===== config.mk =====
export PLATFORM = asap7
export DESIGN_NAME = dbi_tx_sched
export DESIGN_NICKNAME = d
export VERILOG_FILES = /design/src/rtl/dbi_tx_sched_pkg.sv /design/src/rtl/dbi_tx_sched_maj9.sv /design/src/rtl/dbi_tx_sched.sv
export SDC_FILE = /design/constraint.sdc
export NUM_CORES = 1
export LEC_CHECK = 0
export ABC_AREA = 1
export BUFFER_PORTS_ARGS = -buffer_cell BUFx2_ASAP7_75t_R
export CAP_MARGIN = 30
export CORE_MARGIN = 1
export CORE_UTILIZATION = 50
export CORNER = BC
export DETAILED_ROUTE_END_ITERATION = 8
export HOLD_SLACK_MARGIN = 12.0
export PLACE_DENSITY = 0.77
export SYNTH_ARGS = -nofsm -noshare
export SYNTH_HDL_FRONTEND = slang
export SYNTH_SLANG_ARGS = --single-unit

===== constraint.sdc =====
# times in ps, capacitances in fF
create_clock -name clk -period 360 [get_ports clk]
set_input_delay 18 -clock clk [delete_from_list [all_inputs] [get_ports clk]]
set_output_delay 18 -clock clk [all_outputs]
set_load 2 [all_outputs]

===== src/rtl/dbi_tx_sched_pkg.sv =====
// Shared types and widths for the DBI transmit burst scheduler.
// The optional AC (toggle-minimising) mode is compiled in with DBI_AC_EN.
package dbi_tx_sched_pkg;

    localparam int unsigned DQ_W       = 8;
    localparam int unsigned MAJ_N      = 9;
    localparam int unsigned MAJ_THRESH = 5;
    localparam int unsigned MAJ_CNT_W  = 4;
    localparam int unsigned CNT_W      = 5;
    localparam int unsigned GAP_W      = 4;

    typedef enum logic [1:0] {
        ST_IDLE  = 2'd0,
        ST_BURST = 2'd1,
        ST_GAP   = 2'd2
    } state_e;

    // One beat as presented to the pad stage.
    typedef struct packed {
        logic [DQ_W-1:0] dq;
        logic            dbi;
    } beat_t;

endpackage


===== src/rtl/dbi_tx_sched_maj9.sv =====
// Combinational 9-input majority voter: high when at least MAJ_THRESH inputs are set.
module dbi_tx_sched_maj9
    import dbi_tx_sched_pkg::*;
(
    input  logic [MAJ_N-1:0] vote_in,
    output logic             maj_c
);

    logic [MAJ_CNT_W-1:0] ones;

    always_comb begin
        ones = '0;
        for (int i = 0; i < MAJ_N; i++) begin
            ones = ones + MAJ_CNT_W'(vote_in[i]);
        end
        maj_c = (ones >= MAJ_CNT_W'(MAJ_THRESH));
    end

endmodule


===== src/rtl/dbi_tx_sched.sv =====
// DBI transmit burst scheduler: frames beats into fixed bursts with a gap and applies DBI inversion.
// Define DBI_AC_EN to build the AC (toggle-minimising) mode and its prev_dq history register.
module dbi_tx_sched
    import dbi_tx_sched_pkg::*;
#(
    parameter int unsigned     BURST_LEN    = 8,
    parameter int unsigned     GAP_CYC      = 2,
    parameter logic [DQ_W-1:0] IDLE_PATTERN = 8'hFF
) (
    input  logic            clk,
    input  logic            rst_n,
    input  logic            dbi_en,
    input  logic            dbi_mode,
    input  logic            in_valid,
    input  logic [DQ_W-1:0] in_data,
    output logic            in_ready,
    output logic [DQ_W-1:0] dq_out,
    output logic            dbi_out,
    output logic            dq_oe,
    output logic            dq_valid,
    output logic            burst_last
);

    localparam beat_t IDLE_BEAT = '{dq: IDLE_PATTERN, dbi: 1'b0};

    state_e           state_q, state_d;
    logic [CNT_W-1:0] beat_cnt_q, beat_cnt_d;
    logic [GAP_W-1:0] gap_cnt_q, gap_cnt_d;
    logic             ready_q, ready_d;
    beat_t            out_q, out_d;
    logic             oe_q, oe_d;
    logic             valid_q, valid_d;
    logic             last_q, last_d;

    logic             accept;
    logic [DQ_W-1:0]  vote;
    logic             maj_c;
    logic             invert;
    beat_t            new_beat;

    // Voter input: bits that would be "costly" if sent uninverted.
`ifdef DBI_AC_EN
    logic             mode_q, mode_d;
    logic [DQ_W-1:0]  prev_q, prev_d;
    logic             mode_eff;

    assign mode_eff = (state_q == ST_IDLE) ? dbi_mode : mode_q;
    assign vote     = mode_eff ? (in_data ^ prev_q) : ~in_data;
`else
    logic             unused_mode;

    assign unused_mode = dbi_mode;
    assign vote        = ~in_data;
`endif

    dbi_tx_sched_maj9 u_maj (
        .vote_in ({1'b0, vote}),
        .maj_c   (maj_c)
    );

    assign accept       = in_valid & ready_q;
    assign invert       = dbi_en & maj_c;
    assign new_beat.dq  = invert ? ~in_data : in_data;
    assign new_beat.dbi = invert;

    always_comb begin
        state_d    = state_q;
        beat_cnt_d = beat_cnt_q;
        gap_cnt_d  = gap_cnt_q;
        ready_d    = ready_q;
        out_d      = out_q;
        oe_d       = oe_q;
        valid_d    = 1'b0;
        last_d     = 1'b0;
`ifdef DBI_AC_EN
        mode_d     = mode_q;
        prev_d     = prev_q;
`endif
        case (state_q)
            ST_IDLE: begin
                ready_d = 1'b1;
                out_d   = IDLE_BEAT;
                oe_d    = 1'b0;
                if (accept) begin
                    state_d    = ST_BURST;
                    beat_cnt_d = CNT_W'(1);
                    out_d      = new_beat;
                    oe_d       = 1'b1;
                    valid_d    = 1'b1;
`ifdef DBI_AC_EN
                    mode_d     = dbi_mode;
                    prev_d     = new_beat.dq;
`endif
                end
            end
            ST_BURST: begin
                // Bubbles hold the last beat on the bus with dq_oe still asserted.
                if (accept) begin
                    out_d   = new_beat;
                    valid_d = 1'b1;
`ifdef DBI_AC_EN
                    prev_d  = new_beat.dq;
`endif
                    if (beat_cnt_q == CNT_W'(BURST_LEN - 1)) begin
                        state_d    = ST_GAP;
                        beat_cnt_d = '0;
                        gap_cnt_d  = '0;
                        ready_d    = 1'b0;
                        last_d     = 1'b1;
                    end else begin
                        beat_cnt_d = beat_cnt_q + CNT_W'(1);
                    end
                end
            end
            ST_GAP: begin
                out_d   = IDLE_BEAT;
                oe_d    = 1'b0;
                ready_d = 1'b0;
`ifdef DBI_AC_EN
                prev_d  = IDLE_PATTERN;
`endif
                if (gap_cnt_q == GAP_W'(GAP_CYC - 1)) begin
                    state_d   = ST_IDLE;
                    gap_cnt_d = '0;
                    ready_d   = 1'b1;
                end else begin
                    gap_cnt_d = gap_cnt_q + GAP_W'(1);
                end
            end
            default: begin
                state_d = ST_IDLE;
            end
        endcase
    end

    always_ff @(posedge clk or negedge rst_n) begin
        if (!rst_n) begin
            state_q    <= ST_IDLE;
            beat_cnt_q <= '0;
            gap_cnt_q  <= '0;
            ready_q    <= 1'b0;
            out_q      <= IDLE_BEAT;
            oe_q       <= 1'b0;
            valid_q    <= 1'b0;
            last_q     <= 1'b0;
`ifdef DBI_AC_EN
            mode_q     <= 1'b0;
            prev_q     <= IDLE_PATTERN;
`endif
        end else begin
            state_q    <= state_d;
            beat_cnt_q <= beat_cnt_d;
            gap_cnt_q  <= gap_cnt_d;
            ready_q    <= ready_d;
            out_q      <= out_d;
            oe_q       <= oe_d;
            valid_q    <= valid_d;
            last_q     <= last_d;
`ifdef DBI_AC_EN
            mode_q     <= mode_d;
            prev_q     <= prev_d;
`endif
        end
    end

    assign in_ready   = ready_q;
    assign dq_out     = out_q.dq;
    assign dbi_out    = out_q.dbi;
    assign dq_oe      = oe_q;
    assign dq_valid   = valid_q;
    assign burst_last = last_q;

endmodule


; ---- Word-level counts from Yosys, hierarchy flattened
; Index checks and enable logic that the tools add are counted.
[word_totals]
register_bits = 24
input_bits = 13
out_inout_bits = 13
wordCells = 68
[op_classes]
add_sub_neg = 9
n_lt_le_gt_ge = 1
n_eq_ne = 8
n_mux = 27
n_bitwise = 3
n_reduce_logical = 11
[ops]
columns = cell, n
row1 = case mux 9 bit (3 select lines), 1
row2 = adder 4 x 1 -> 4 bit, 6
row3 = two-way mux 9 bit, 2
row4 = two-way mux 5 bit, 3
row5 = two-way mux 4 bit, 3
row6 = case mux 5 bit (2 select lines), 1
row7 = AND reduction 3 bit, 3
row8 = two-way mux 1 bit, 8
row9 = two-way mux 2 bit, 4
row10 = two-way mux 8 bit, 1
row11 = "inequality test 2 bit, second input constant", 4
row12 = NOT 8 bit, 1
row13 = case mux 4 bit (2 select lines), 1
row14 = case mux 2 bit (3 select lines), 1
row15 = nonzero test 2 bit, 3
row16 = "adder 5 x 1 -> 5 bit, second input constant", 1
row17 = "== test 5 x 3 -> 1 bit, second input constant", 1
row18 = "adder 4 x 1 -> 4 bit, second input constant", 1
row19 = "== test 4 x 1 -> 1 bit, second input constant", 1
row20 = ">= comparator 4 x 3 -> 1 bit, second input constant", 1
row21 = AND reduction 4 bit, 1
row22 = case mux 1 bit (3 select lines), 1
row23 = nonzero test 3 bit, 1
row24 = adder 1 x 1 -> 2 bit, 1
row25 = 7 further kinds, 8

; ---- Depth between registers and ports, before layout
; Gate-level depths: netlist (run 1).
[depth]
ltp_word = 13
ltp_mapped = 11
mapped_depth_nobuf = 10

; ---- By module
; A second synthesis (run 1) with hierarchy kept.
[unflattened]
cells_unflattened = 178
hier_area_um2 = 23.066
[by_module_without_submodules]
columns = mod, instances, cells_each, area_each_um2, seq_area_each_um2
row1 = dbi_tx_sched, 1, 153, 20.776, 9.098
row2 = dbi_tx_sched_maj9, 1, 25, 2.289, 0.000

; ---- Least setup slack after synthesis (run 1)
; No wires, ideal clock.
[synth_path]
kind = input to register
startpoint = input port in_data[0]
endpoint = register out_q, in the netlist dq_out[7]
setup_ps = 6.3
arrival_ps = 267.4
required_ps = 353.7
path_slack_ps = 86.3
path_stages = 11
path_buffers = 1
cell_sequence = FAx1 > XNOR2x2 > FAx1 > INVx1 > AND3x1 > OAI21x1 > AOI21x1 > BUFx6f > NAND2x2 > AOI21x1 > AOI21x1
[synth_between]
elab_chain_len = 13
word_cells_on_any_way = 14
classes_between = add/sub: 7 / order compare: 1 / mux: 4 / bitwise: 2
[synth_rtl]
columns = item, line
row1 = "start, declared", dbi_tx_sched.sv:15  ; input logic [DQ_W-1:0] in_data,
row2 = NOT 8 bit (*), dbi_tx_sched.sv:53  ; assign vote = ~in_data;
row3 = adder 1 x 1 -> 2 bit (*), dbi_tx_sched_maj9.sv:14  ; ones = ones + MAJ_CNT_W'(vote_in[i]);
row4 = adder 4 x 1 -> 4 bit (*) (6 in a row), dbi_tx_sched_maj9.sv:14
row5 = >= comparator 4 x 3 -> 1 bit (*), dbi_tx_sched_maj9.sv:16  ; maj_c = (ones >= MAJ_CNT_W'(MAJ_THRESH));
row6 = AND 1 bit (*), dbi_tx_sched.sv:62  ; assign invert = dbi_en & maj_c;
row7 = two-way mux 8 bit (*), dbi_tx_sched.sv:63  ; assign new_beat.dq = invert ? ~in_data : in_data;
row8 = "two-way mux 9 bit, on equally long branches", "dbi_tx_sched.sv:98, dbi_tx_sched.sv:84"
row9 = case mux 9 bit (3 select lines) (*), dbi_tx_sched.sv:79  ; case (state_q)
row10 = "end signal, assigned", dbi_tx_sched.sv:155  ; out_q <= out_d;
row11 = "end, declared", dbi_tx_sched.sv:30  ; beat_t out_q, out_d;
; Every way passes the cells marked *; elsewhere a longest branch is shown, timed or not. The select of a mux whose other input is x is not followed.
; A chain may end at the register's enable or synchronous reset.

; ---- Worst setup path after layout (run 1)
[layout_path]
startpoint = input port in_data[0]
endpoint = register out_q, in the netlist dq_out[6]
; The elaborated chain is that of the path after synthesis.

==> results by group, run 1 <==
Hold path
  – Hold path endpoint: dq_valid
  – Hold Startpoint: in_valid
  – Hold Path Class: in2reg
  – Hold path depth: 3

Floorplan
  – Total die area: ~75 um2
  – Core footprint: 42.7 um2
  – Die Y: approximately 8.7 um
  – Initial Util: around half
  – Die W: 8.65 um
  – # rows: 24
  – Num ports: 26

STA
  – Slew Viols, Final: 0
  – Slew @ Worst Pin: about 100 ps
  – RSZ-0062 raised after global routing: no
  – Worst rel slew slack: approximately 70%
  – Final min period: roughly 310 ps
  – Final worst-path cycle share: ~85%
  – Skew final: 3.25 ps
  – Final hold vios: 0
  – F_max: 3260 MHz
  – Final TNS setup: 0 ps
  – Final setup viols: 0

Yosys
  – Syn Area/Cell: between 0.1 and 0.15 um2
  – Post-synthesis cell count: 164
  – Area contributors post-synth: DFFASRHQNx1, AOI21x1, INVx1
  – Cell area after synthesis: about 22 um2
  – Synth top area share: between 40% and 50%
  – Cell taking the most area after synthesis: DFFASRHQNx1
  – Top post-synthesis cells by count: INVx1, DFFASRHQNx1, AOI21x1
  – Register area share after synthesis: between 40 and 50%
  – Synth async-reset ratio: 100%
  – Most common cell in the netlist: INVx1
  – Count of cell types in the netlist: 28
  – Yosys reg bits: 24
  – Synth warn: 1
  – Predominant post-synthesis flop cell: DFFASRHQNx1

Power and ir drop
  – Comb power frac: approximately 51%
  – PD cells: roughly 18,000 nW/um2
  – Pleak: between 10 and 15 nW
  – Switch Pwr: ~200 uW
  – Sw Ratio: slightly above 40%
  – Sequential share of power: a little under two fifths
  – Internal: 300 uW
  – Maximum VDD drop: 3.08 mV
  – Clk network pwr share: a little over a tenth

Final layout
  – Layout Cells excl Fill: 280
  – Finished Cell Area: about 28 um2
  – Layout cell share with drive strength beyond 1: around a third
  – Filler cells: around 240
  – Final nets: between 200 and 250
  – Layout area overhead: 25.4%
  – Number of diodes: 0

Place
  – Placed insts: around 260
  – PortBufs: 24
  – Routability congestion estimate: about 0.49
  – DPL Wire Length: 263 um
  – Post-DP Area: 25.8 um2

Clock tree
  – CTS Sinks: 24
  – CTS tree: built
  – H-tree Lvls: 1
  – Number of buffers created by CTS: 3
  – CTS clk-pin slew, worst paths: 30 ps
  – Clock Path Buffers: 2
  – CTS resizes: 0
  – Skew-Pair Late Insertion Delay: 36 ps
  – Root Buffer: BUFx2

Critical path
  – Reg2Reg Depth: 6
  – Cells along the critical path: BUFx2 -> BUFx2 -> FAx1 -> XNOR2x2 -> FAx1 -> AND3x2 -> OAI21x1 -> NAND2x2 -> AOI21x1 -> AOI21x1
  – Critical setup path kind: in2reg
  – Critical Path Max Stage Delay: 77 ps
  – Arrival time worst endpoint: between 300 and 400 ps
  – Worst path top cell family by delay: adder cells
  – Worst Path Required: 383 ps
  – Worst reg2reg path startpoint: in_ready
  – Critical Path Slowest Stage Cell: FAx1
  – R2R Path End: gap_cnt_q[3]
  – Critical Path Start Type: primary input
  – R2R Setup Slk: about 140 ps
  – Buf+Inv Stages, Crit Path: 2
  – Crit path max fanout: 9
  – Crit end category: flip-flop

Route
  – Post-Route WL: roughly 360 um
  – Vias per inst: around 5.4
  – ANT nets after route: 0
  – Routed vias: 1,509
  – Initial DRC count: 25
  – Wire per inst: 1.27 um
  – TritonRoute pass-1 iters: 2
  – DRC Markers: 0

Global routing
  – First-pass GRT wire length: 643 um
  – Total GRT Usage: between 6 and 7%
  – Largest net degree at the start of global routing: 17
  – GR Overflow Total: 0
  – Vias in the first global route: between 1,500 and 2,000

Status
  – Run status: finished, final reports clean

Run
  – MaxCap Viol Count: 0
[sequential cells by signal (all words and copies together) (netlist names)]
register,count
beat_cnt_q,5
burst_last,1
dbi_out,1
dq_oe,1
dq_out,8
dq_valid,1
gap_cnt_q,4
in_ready,1
state_q,2
[layout by cell type (no fill, tap or decap), types with 2 or more instances in the layout]
cell | Yosys | layout
XOR2x2 | 2 | 2
TIEHIx1 | 1 | 24
BUFx2 | 1 | 48
DFFASRHQNx1 | 24 | 24
OA21x2 | 2 | 2
NAND2x1 | 2 | 2
FAx1 | 2 | 2
INVx1 | 39 | 39
AND3x1 | 8 | 8
NOR2x1 | 9 | 9
OAI22x1 | 4 | 4
INVx2 | 2 | 2
AOI21x1 | 19 | 19
NAND2x2 | 2 | 2
AO21x1 | 9 | 9
AND2x2 | 11 | 11
OAI21x1 | 4 | 4
XNOR2x2 | 3 | 3
NAND3x1 | 9 | 9
[metrics by stage]
| stage | utilization, % | total power [mW] | worst slack (ps) | hold slack (ps) |
|---|---|---|---|---|
| floorplan | - | 0.402 | 86.3 | -7.79 |
| global placement | 60.5 | 0.444 | 26.5 | 33.2 |
| detailed placement | 60.5 | 0.446 | 26.7 | 33.4 |
| CTS | 65.0 | 0.504 | 54.2 | 16.2 |
| global route | 65.0 | 0.520 | 41.6 | 18.4 |
| finish | 65.0 | 0.501 | 53.3 | 17.1 |
[worst max-delay path by stage]
stage | start | to | slack [ps] | depth (start not counted)
after floorplan | in_data[0] | dq_out[7] | 86 | 11
after global placement | in_data[0] | dq_out[1] | 26 | 9
after detailed placement | in_data[0] | dq_out[4] | 27 | 9
after CTS | in_data[0] | dq_out[4] | 54 | 10
after global routing | in_data[0] | dq_out[0] | 42 | 10
final | in_data[0] | dq_out[6] | 53 | 10
[what timing repair did]
action                    CTS  global route
hold buffers               21             0
hold endpoints to repair   33             0
setup buffers               0             0
[worst register-to-register path, stage by stage, from the launching register on]
cell	delay, ps
DFFASRHQNx1	51
INVx2	10
AND3x1	28
INVx1	55
OA21x2	31
NOR2x1	19
OAI22x1	13
[layer usage]
metal | routed length, um | part of all wire (%) | track usage (%)
M2 | 136 | 38 | 14.2
M3 | 179 | 50 | 13.4
M4 | 21 | 5.9 | 1.03
M5 | 18 | 5.1 | 3.02
M6 | 0 | 0 | 0
M7 | 0 | 0 | 0
[layout make-up]
class / instances / area (um2) / area share [%]
multi-input combinational: 92 / 10.5 / 38.0
sequential: 24 / 9.10 / 32.8
timing repair buffer: 46 / 3.37 / 12.1
inverter: 42 / 1.90 / 6.83
tap: 48 / 1.40 / 5.04
tie: 24 / 1.05 / 3.78
clock buffer: 4 / 0.394 / 1.42
[power by group through the flow]
| stage | Combinational, mW | Clock [mW] | Sequential, mW |
|---|---|---|---|
| after global placement | 0.250 | 0 | 0.195 |
| final | 0.255 | 0.0545 | 0.192 |
| after floorplan | 0.211 | 0 | 0.190 |
| after detailed placement | 0.251 | 0 | 0.195 |
| after global routing | 0.269 | 0.0571 | 0.195 |
| after CTS | 0.257 | 0.0548 | 0.192 |
[logic make-up (layout without fill, tap and decap cells)]
| kind of cell | Yosys count | count (layout) | synth area share [%] |
|---|---|---|---|
| adders and majority gates | 2 | 2 | 1.85 |
| AOI/OAI and AO/OA | 41 | 41 | 21.1 |
| and+or+nand+nor | 44 | 44 | 21.1 |
| buffers and inverters | 47 | 92 | 11.0 |
| other | 1 | 24 | 0.198 |
| xor gates and xnor gates | 5 | 5 | 3.63 |
| DFF | 24 | 24 | 41.1 |
(Power assumes the default switching activity.)
==> inputs of run 2 (changes only) <==
--- a/config.mk
+++ b/config.mk
@@ -12,6 +12,7 @@
 export CORE_UTILIZATION = 50
 export CORNER = BC
 export DETAILED_ROUTE_END_ITERATION = 8
+export GPL_TIMING_DRIVEN = 0
 export HOLD_SLACK_MARGIN = 12.0
 export PLACE_DENSITY = 0.77
 export SYNTH_ARGS = -nofsm -noshare
==> constraint.sdc (replaced) <==
# times in ps, capacitances in fF
create_clock -name clk -period 360 [get_ports clk]
set_input_delay 54 -clock clk [delete_from_list [all_inputs] [get_ports clk]]
set_output_delay 54 -clock clk [all_outputs]
set_load 2 [all_outputs]
==> results by group, run 2 (synthesis results as in run 1) <==
Critical path
  – Arrival time worst endpoint: 338 ps (+8 ps)
  – Critical Path Slowest Stage Cell: FAx1
  – Crit path max fanout: 9 (unchanged)
  – Worst Path Required: 382 ps (about the same)
  – Crit end category: flip-flop
  – Cells along the critical path: BUFx2 -> FAx1 -> XNOR2x2 -> FAx1 -> INVx1 -> AND3x1 -> OAI21x1 -> AOI21x1 -> BUFx6f -> NAND2x2 -> OAI22x1
  – Most used cell, CP: FAx1
  – Critical setup path kind: in2reg
  – Critical Path Max Stage Delay: 77 ps (about the same)
  – Critical Path Start Type: primary input

STA
  – Final min period: 315 ps (+8.74 ps)
  – Slew Viols, Final: 0 (unchanged)
  – Setup WS post-layout: 44.6 ps (-8.74 ps)
  – F_max: 3170 MHz (-2.8%)
  – Final hold vios: 0 (unchanged)
  – RSZ-0062 raised after global routing: no
  – Final TNS setup: 0 ps (unchanged)
  – Final setup viols: 0 (unchanged)
  – Final worst-path cycle share: 87.6% (+2.4 points)
  – Skew final: 3.50 ps (+0.246 ps)
  – Slew @ Worst Pin: 99.7 ps (-1.17 ps)
  – Worst rel slew slack: 68.8% (+0.37 points)

Clock tree
  – Root Buffer: BUFx2
  – H-tree Lvls: 1 (unchanged)
  – CTS tree: built
  – CTS resizes: 0 (unchanged)
  – Skew-Pair Late Insertion Delay: 36 ps (about the same)
  – CTS Sinks: 24 (unchanged)
  – Number of buffers created by CTS: 3 (unchanged)
  – Hold buffers post-CTS: 0 (-100%)
  – Setup Buffers After CTS: 0 (unchanged)
  – Clock Path Buffers: 2 (unchanged)
  – CTS clk-pin slew, worst paths: 30 ps (about the same)

Final layout
  – Fin util: 62.5% (-2.5 points)
  – Number of diodes: 0 (unchanged)
  – Multi-input combinational cell area: 10.5 um2 (unchanged)
  – Commonest cells after routing, fill and taps aside: INVx1, BUFx2, DFFASRHQNx1, TIEHIx1, AOI21x1
  – Most common cell after layout, fill and taps aside: INVx1
  – Layout area overhead: 20.6%
  – Max FFs per register: 8 (unchanged)
  – Filler cells: 243 (+1.7%)
  – Layout cell share with drive strength beyond 1: 27.0% (-5.4 points)
  – Storage cell area: 9.10 um2 (unchanged)
  – Final nets: 231 (-6.9%)

Global routing
  – Vias in the first global route: 1,364 (-9.9%)
  – Largest net degree at the start of global routing: 25 (+8)
  – Total GRT Usage: 5.95% (-0.56 points)
  – GR Overflow Total: 0 (unchanged)
  – First-pass GRT wire length: 584 um (-9.2%)

Route
  – Post-Route WL: 332 um (-6.5%)
  – DRT M2 WL: 122 um (-10%)
  – Routed wl M4: 19 um (-9.5%)
  – TritonRoute pass-1 iters: 2 (unchanged)
  – Wire per inst: 1.26 um (-0.43%)
  – M3 routed WL: 171 um (-4.5%)
  – DRC Markers: 0 (unchanged)
  – Initial DRC count: 36 (+44%)
  – Routed vias: 1,479 (-2.0%)
  – Vias per inst: 5.62 (+4.3%)
  – ANT nets after route: 0 (unchanged)

Place
  – Post-Place Setup Slack: 8.27 ps (-18.5 ps)
  – Routability congestion estimate: 0.483 (-2.2%)
  – PortBufs: 24 (unchanged)
  – DPL Wire Length: 265 um (+0.72%)

Floorplan
  – Num ports: 26 (unchanged)
  – Total die area: 74.8 um2 (unchanged)
  – Die W: 8.65 um (unchanged)
  – Core footprint: 42.7 um2 (unchanged)
  – Initial Util: 51.8% (unchanged)
  – Die Y: 8.65 um (unchanged)
  – # rows: 24 (unchanged)

Run
  – MaxCap Viol Count: 0 (unchanged)

Status
  – Run status: finished, final reports clean

Power and ir drop
  – Sequential share of power: 37.9% (-0.3 points)
  – Sw Ratio: 40.1% (-0.14 points)
  – Comb power frac: 51.3% (+0.4 points)
  – Pleak: 12.9 nW (-2.6%)
  – Maximum VDD drop: 3.51 mV (+14%)
  – PD cells: 18,800 nW/um2 (+4.1%)
  – Clk network pwr share: 10.7% (-0.2 points)
  – Switch Pwr: 201 uW (-0.26%)
  – Internal: 300 uW (+0.32%)

Hold path
  – Hold Path Class: in2async
run 2: changes by cell type in the layout (fill, tap and decap cells not counted), sizes merged:
cell / before / now
BUF: 50 / 33
run 2: area by class of cell:
class	instances	share of cell area, %
multi-input combinational	92	39.5
tap	48	5.25
inverter	42	7.11
clock buffer	4	1.48
tie	24	3.94
buffer	5	2.02
timing repair buffer	24	6.56
sequential	24	34.1
run 2: stage by stage:
step | cell area [um2] | hold WS, ps | cells | power, mW
finish | 26.7 | 25.5 | 263 | 0.502
global route | 26.7 | 26.4 | 263 | 0.521
CTS | 26.7 | 26.9 | 263 | 0.504
detailed placement | 26.3 | 39.8 | 259 | 0.453
global placement | 26.3 | 39.5 | 259 | 0.450
floorplan | 23.1 | 28.2 | 187 | 0.402
run 2: worst paths after layout:
path | startpoint | endpoint | slack, ps | cells after the start
worst max-delay path | in_data[1] | dbi_out | 45 | 11
worst min-delay path | rst_n | beat_cnt_q[0] | 26 | 1
worst max register to register | in_ready | dq_out[6] | 185 | 6
worst min register to register | beat_cnt_q[2] | beat_cnt_q[2] | 40 | 1
max in group asynchronous | rst_n | dq_out[1] | 290 | 1
min in group clk | in_data[6] | dq_out[6] | 31 | 3
run 2: power by group through the flow:
| stage | sequential (mW) | combinational, mW | clock (mW) |
|---|---|---|---|
| 2_1_floorplan | 0.190 | 0.211 | 0 |
| 3_3_place_gp | 0.194 | 0.257 | 0 |
| 3_5_place_dp | 0.194 | 0.258 | 0 |
| 4_1_cts | 0.191 | 0.259 | 0.0544 |
| 5_1_grt | 0.194 | 0.270 | 0.0570 |
| 6_report | 0.190 | 0.257 | 0.0539 |
run 2: layer usage:
layer / GRT usage, % / part of all wire, %
M2: 12.8 / 37
M3: 12.0 / 52
M4: 1.09 / 5.7
M6: 0 / 0
M5: 3.08 / 5.4
M7: 0 / 0
run 2: worst max-delay path, delay by kind of cell:
kind	cells	cell delay [ps]
and+or+nand+nor	2	41
AOI/OAI and AO/OA	3	32
adders and majority gates	2	119
xor gates and xnor gates	1	38
buffers and inverters	3	48
==> inputs of run 3 (changes only) <==
--- a/config.mk
+++ b/config.mk
@@ -5,7 +5,7 @@
 export SDC_FILE = /design/constraint.sdc
 export NUM_CORES = 1
 export LEC_CHECK = 0
-export ABC_AREA = 1
+export ABC_AREA = 0
 export BUFFER_PORTS_ARGS = -buffer_cell BUFx2_ASAP7_75t_R
 export CAP_MARGIN = 30
 export CORE_MARGIN = 1
==> results by group, run 3 <==
Critical path
  – Worst reg2reg path startpoint: state_q[1]
  – Arrival time worst endpoint: 362 ps (+25 ps)
  – Crit end category: flip-flop
  – Most used cell, CP: FAx1
  – Critical Path Slowest Stage Cell: FAx1
  – Crit path max fanout: 9 (unchanged)
  – R2R Path End: dq_out[5]
  – Critical Path Max Stage Delay: 75 ps (-2 ps)
  – Reg2Reg Depth: 6 (unchanged)
  – Worst Path Required: 384 ps (+2 ps)
  – Critical Path Start Type: primary input
  – Critical setup path kind: in2reg
  – Cells along the critical path: BUFx2 -> FAx1 -> XNOR2x2 -> FAx1 -> OR3x1 -> OA211x2 -> OR5x1 -> BUFx6f -> XNOR2x1 -> OA21x2
  – R2R Setup Slk: 151 ps (-34 ps)

Yosys
  – Synth async-reset ratio: 100% (unchanged)
  – Syn Area/Cell: 0.137 um2 (+1.9%)
  – Yosys reg bits: 24 (unchanged)
  – Largest family of logic cells by synthesized area: simple AND/OR/NAND/NOR gates
  – Synth warn: 1 (unchanged)
  – Most common cell in the netlist: INVx1
  – Post-synthesis cell count: 149 (-9.1%)
  – Adder-Cell Fraction of Synth Area: 1.99% (+0.15 points)
  – Register area share after synthesis: 44.4% (+3.3 points)
  – Area contributors post-synth: DFFASRHQNx1, XNOR2x1, OA21x2
  – Count of cell types in the netlist: 28 (unchanged)
  – Top post-synthesis cells by count: INVx1, DFFASRHQNx1, OR3x1
  – Cell taking the most area after synthesis: DFFASRHQNx1
  – Synth top area share: 44.4% (+3.3 points)
  – Post-synthesis compound-gate area fraction: 18.1% (-2.9 points)
  – Cell area after synthesis: 20.5 um2 (-7.4%)
  – Xor and xnor fraction of the mapped netlist area: 7.62% (+4.0 points)
  – Simple-Gate Fraction of Synth Area: 18.9% (-2.2 points)
  – Predominant post-synthesis flop cell: DFFASRHQNx1

STA
  – Setup WS post-layout: 21.7 ps (-22.9 ps)
  – Slew @ Worst Pin: 97.2 ps (-2.50 ps)
  – Final min period: 338 ps (+22.9 ps)
  – Worst rel slew slack: 69.6% (+0.78 points)
  – Final hold vios: 0 (unchanged)
  – Final worst-path cycle share: 94.0% (+6.4 points)
  – Slew Viols, Final: 0 (unchanged)
  – RSZ-0062 raised after global routing: no
  – Final setup viols: 0 (unchanged)
  – Worst hold margin: 22.8 ps (-2.73 ps)
  – F_max: 2960 MHz (-6.8%)
  – Skew final: 5.51 ps (+2.02 ps)
  – Final TNS setup: 0 ps (unchanged)

Place
  – Post-DP Area: 24.6 um2 (-6.4%)
  – Post-Place Setup Slack: -13.8 ps (-22.1 ps)
  – DPL Wire Length: 278 um (+5.1%)
  – PortBufs: 24 (unchanged)
  – Routability congestion estimate: 0.506 (+4.7%)
  – Placed insts: 242 (-6.6%)

Clock tree
  – Number of buffers created by CTS: 3 (unchanged)
  – Root Buffer: BUFx2
  – CTS resizes: 0 (unchanged)
  – CTS tree: built
  – Skew-Pair Late Insertion Delay: 39 ps (+2 ps)
  – CTS clk-pin slew, worst paths: 35 ps (+5 ps)
  – CTS Sinks: 24 (unchanged)
  – Hold buffers post-CTS: 0 (unchanged)
  – H-tree Lvls: 1 (unchanged)
  – Clock Path Buffers: 2 (unchanged)
  – Setup Buffers After CTS: 0 (unchanged)

Global routing
  – Total GRT Usage: 6.74% (+0.79 points)
  – M2 Use GR: 13.5% (+0.71 points)
  – GR Util M3: 14.9% (+2.9 points)
  – Largest net degree at the start of global routing: 25 (unchanged)
  – GR Overflow Total: 0 (unchanged)
  – Layer with the highest usage: M3
  – Vias in the first global route: 1,428 (+4.7%)
  – First-pass GRT wire length: 605 um (+3.6%)
  – GR Layer Usage M4: 2.10% (+1.0 points)

Power and ir drop
  – Comb power frac: 52.7% (+1.4 points)
  – Sequential share of power: 36.7% (-1.2 points)
  – PD cells: 17,400 nW/um2 (-7.4%)
  – Internal: 262 uW (-13%)
  – Pwr Total: 433 uW (-14%)
  – Switch Pwr: 171 uW (-15%)
  – Sw Ratio: 39.5% (-0.66 points)
  – Maximum VDD drop: 5.11 mV (+46%)
  – Pleak: 12.1 nW (-6.6%)
  – Clk network pwr share: 10.5% (-0.2 points)

Final layout
  – Layout Cells excl Fill: 246 (-6.5%)
  – Layout area overhead: 21.4%
  – Final nets: 216 (-6.5%)
  – Max FFs per register: 8 (unchanged)
  – Layout cell share with drive strength beyond 1: 29.0% (+2.0 points)
  – Most common cell after layout, fill and taps aside: BUFx2
  – Number of diodes: 0 (unchanged)
  – Commonest cells after routing, fill and taps aside: BUFx2, INVx1, DFFASRHQNx1, TIEHIx1, OR3x1
  – Fin util: 62.9% (+0.39 points)
  – Finished Cell Area: 24.9 um2 (-6.7%)

Floorplan
  – Initial Util: 51.8% (about the same)
  – Num ports: 26 (unchanged)
  – Total die area: 70.6 um2 (-5.7%)
  – Die Y: 8.40 um (-2.9%)
  – # rows: 23 (-4.2%)
  – Core footprint: 39.6 um2 (-7.3%)
  – Die W: 8.40 um (-2.9%)

Route
  – Vias per inst: 5.80 (+3.1%)
  – DRC Markers: 0 (unchanged)
  – Routed vias: 1,426 (-3.6%)
  – Post-Route WL: 367 um (+11%)
  – ANT nets after route: 0 (unchanged)
  – Wire per inst: 1.49 um (+18%)
  – TritonRoute pass-1 iters: 2 (unchanged)
  – Initial DRC count: 31 (-14%)

Run
  – MaxCap Viol Count: 0 (unchanged)

Hold path
  – Hold Path Class: in2async

Status
  – Run status: finished, final reports clean
## run 3: changes by cell type after synthesis, sizes merged, moves of 6 or more
cell	previous run	this run
INV	42	29
OA21	2	13
XNOR2	3	9
NAND3	9	0
AND2	11	2
AOI21	19	2
OR3	0	15
## run 3: cells by family after synthesis
| logic type | Yosys count |
|---|---|
| other | 1 |
| adders and majority gates | 2 |
| xor gates and xnor gates | 9 |
| buffers and inverters | 35 |
| DFF | 24 |
| and+or+nand+nor | 42 |
| AOI/OAI and AO/OA | 36 |
## run 3: worst max-delay path, delay by kind of cell
| kind | cells | cell delay (ps) |
|---|---|---|
| buffers and inverters | 2 | 36 |
| AOI/OAI and AO/OA | 2 | 41 |
| and+or+nand+nor | 2 | 56 |
| adders and majority gates | 2 | 123 |
| xor gates and xnor gates | 2 | 49 |
## run 3: final cells by class
cell class | instances | area, um2
Tie cell | 24 | 1.05
Clock inverter | 1 | 0.0729
Multi-Input combinational cell | 89 | 9.55
Inverter | 29 | 1.28
Timing Repair Buffer | 24 | 1.75
Fill cell | 220 | 14.7
Buffer | 6 | 0.510
Sequential cell | 24 | 9.10
Clock buffer | 3 | 0.219
Tap cell | 46 | 1.34
## run 3: per-layer routing
layer,up-vias,wire length (um)
M2,772,127
M3,81,192
M1,553,-
M5,0,17
M7,-,0
M6,0,0
M4,20,31
## run 3: worst max-delay path by stage
stage | depth (start not counted) | startpoint | slack [ps] | to
2_1_floorplan | 9 | in_data[0] | 19 | dq_out[0]
3_3_place_gp | 10 | in_data[0] | -9 | dq_out[6]
3_5_place_dp | 10 | in_data[1] | -14 | dq_out[5]
4_1_cts | 10 | in_data[1] | 24 | dq_out[5]
5_1_grt | 10 | in_data[0] | 15 | dq_out[7]
6_report | 10 | in_data[0] | 22 | dq_out[7]
## run 3: power by group through the flow
stage / logic (mW) / registers [mW] / clock network, mW
4_1_cts: 0.230 / 0.159 / 0.0460
2_1_floorplan: 0.180 / 0.159 / 0
3_3_place_gp: 0.225 / 0.162 / 0
3_5_place_dp: 0.228 / 0.162 / 0
6_report: 0.229 / 0.159 / 0.0457
5_1_grt: 0.238 / 0.161 / 0.0484
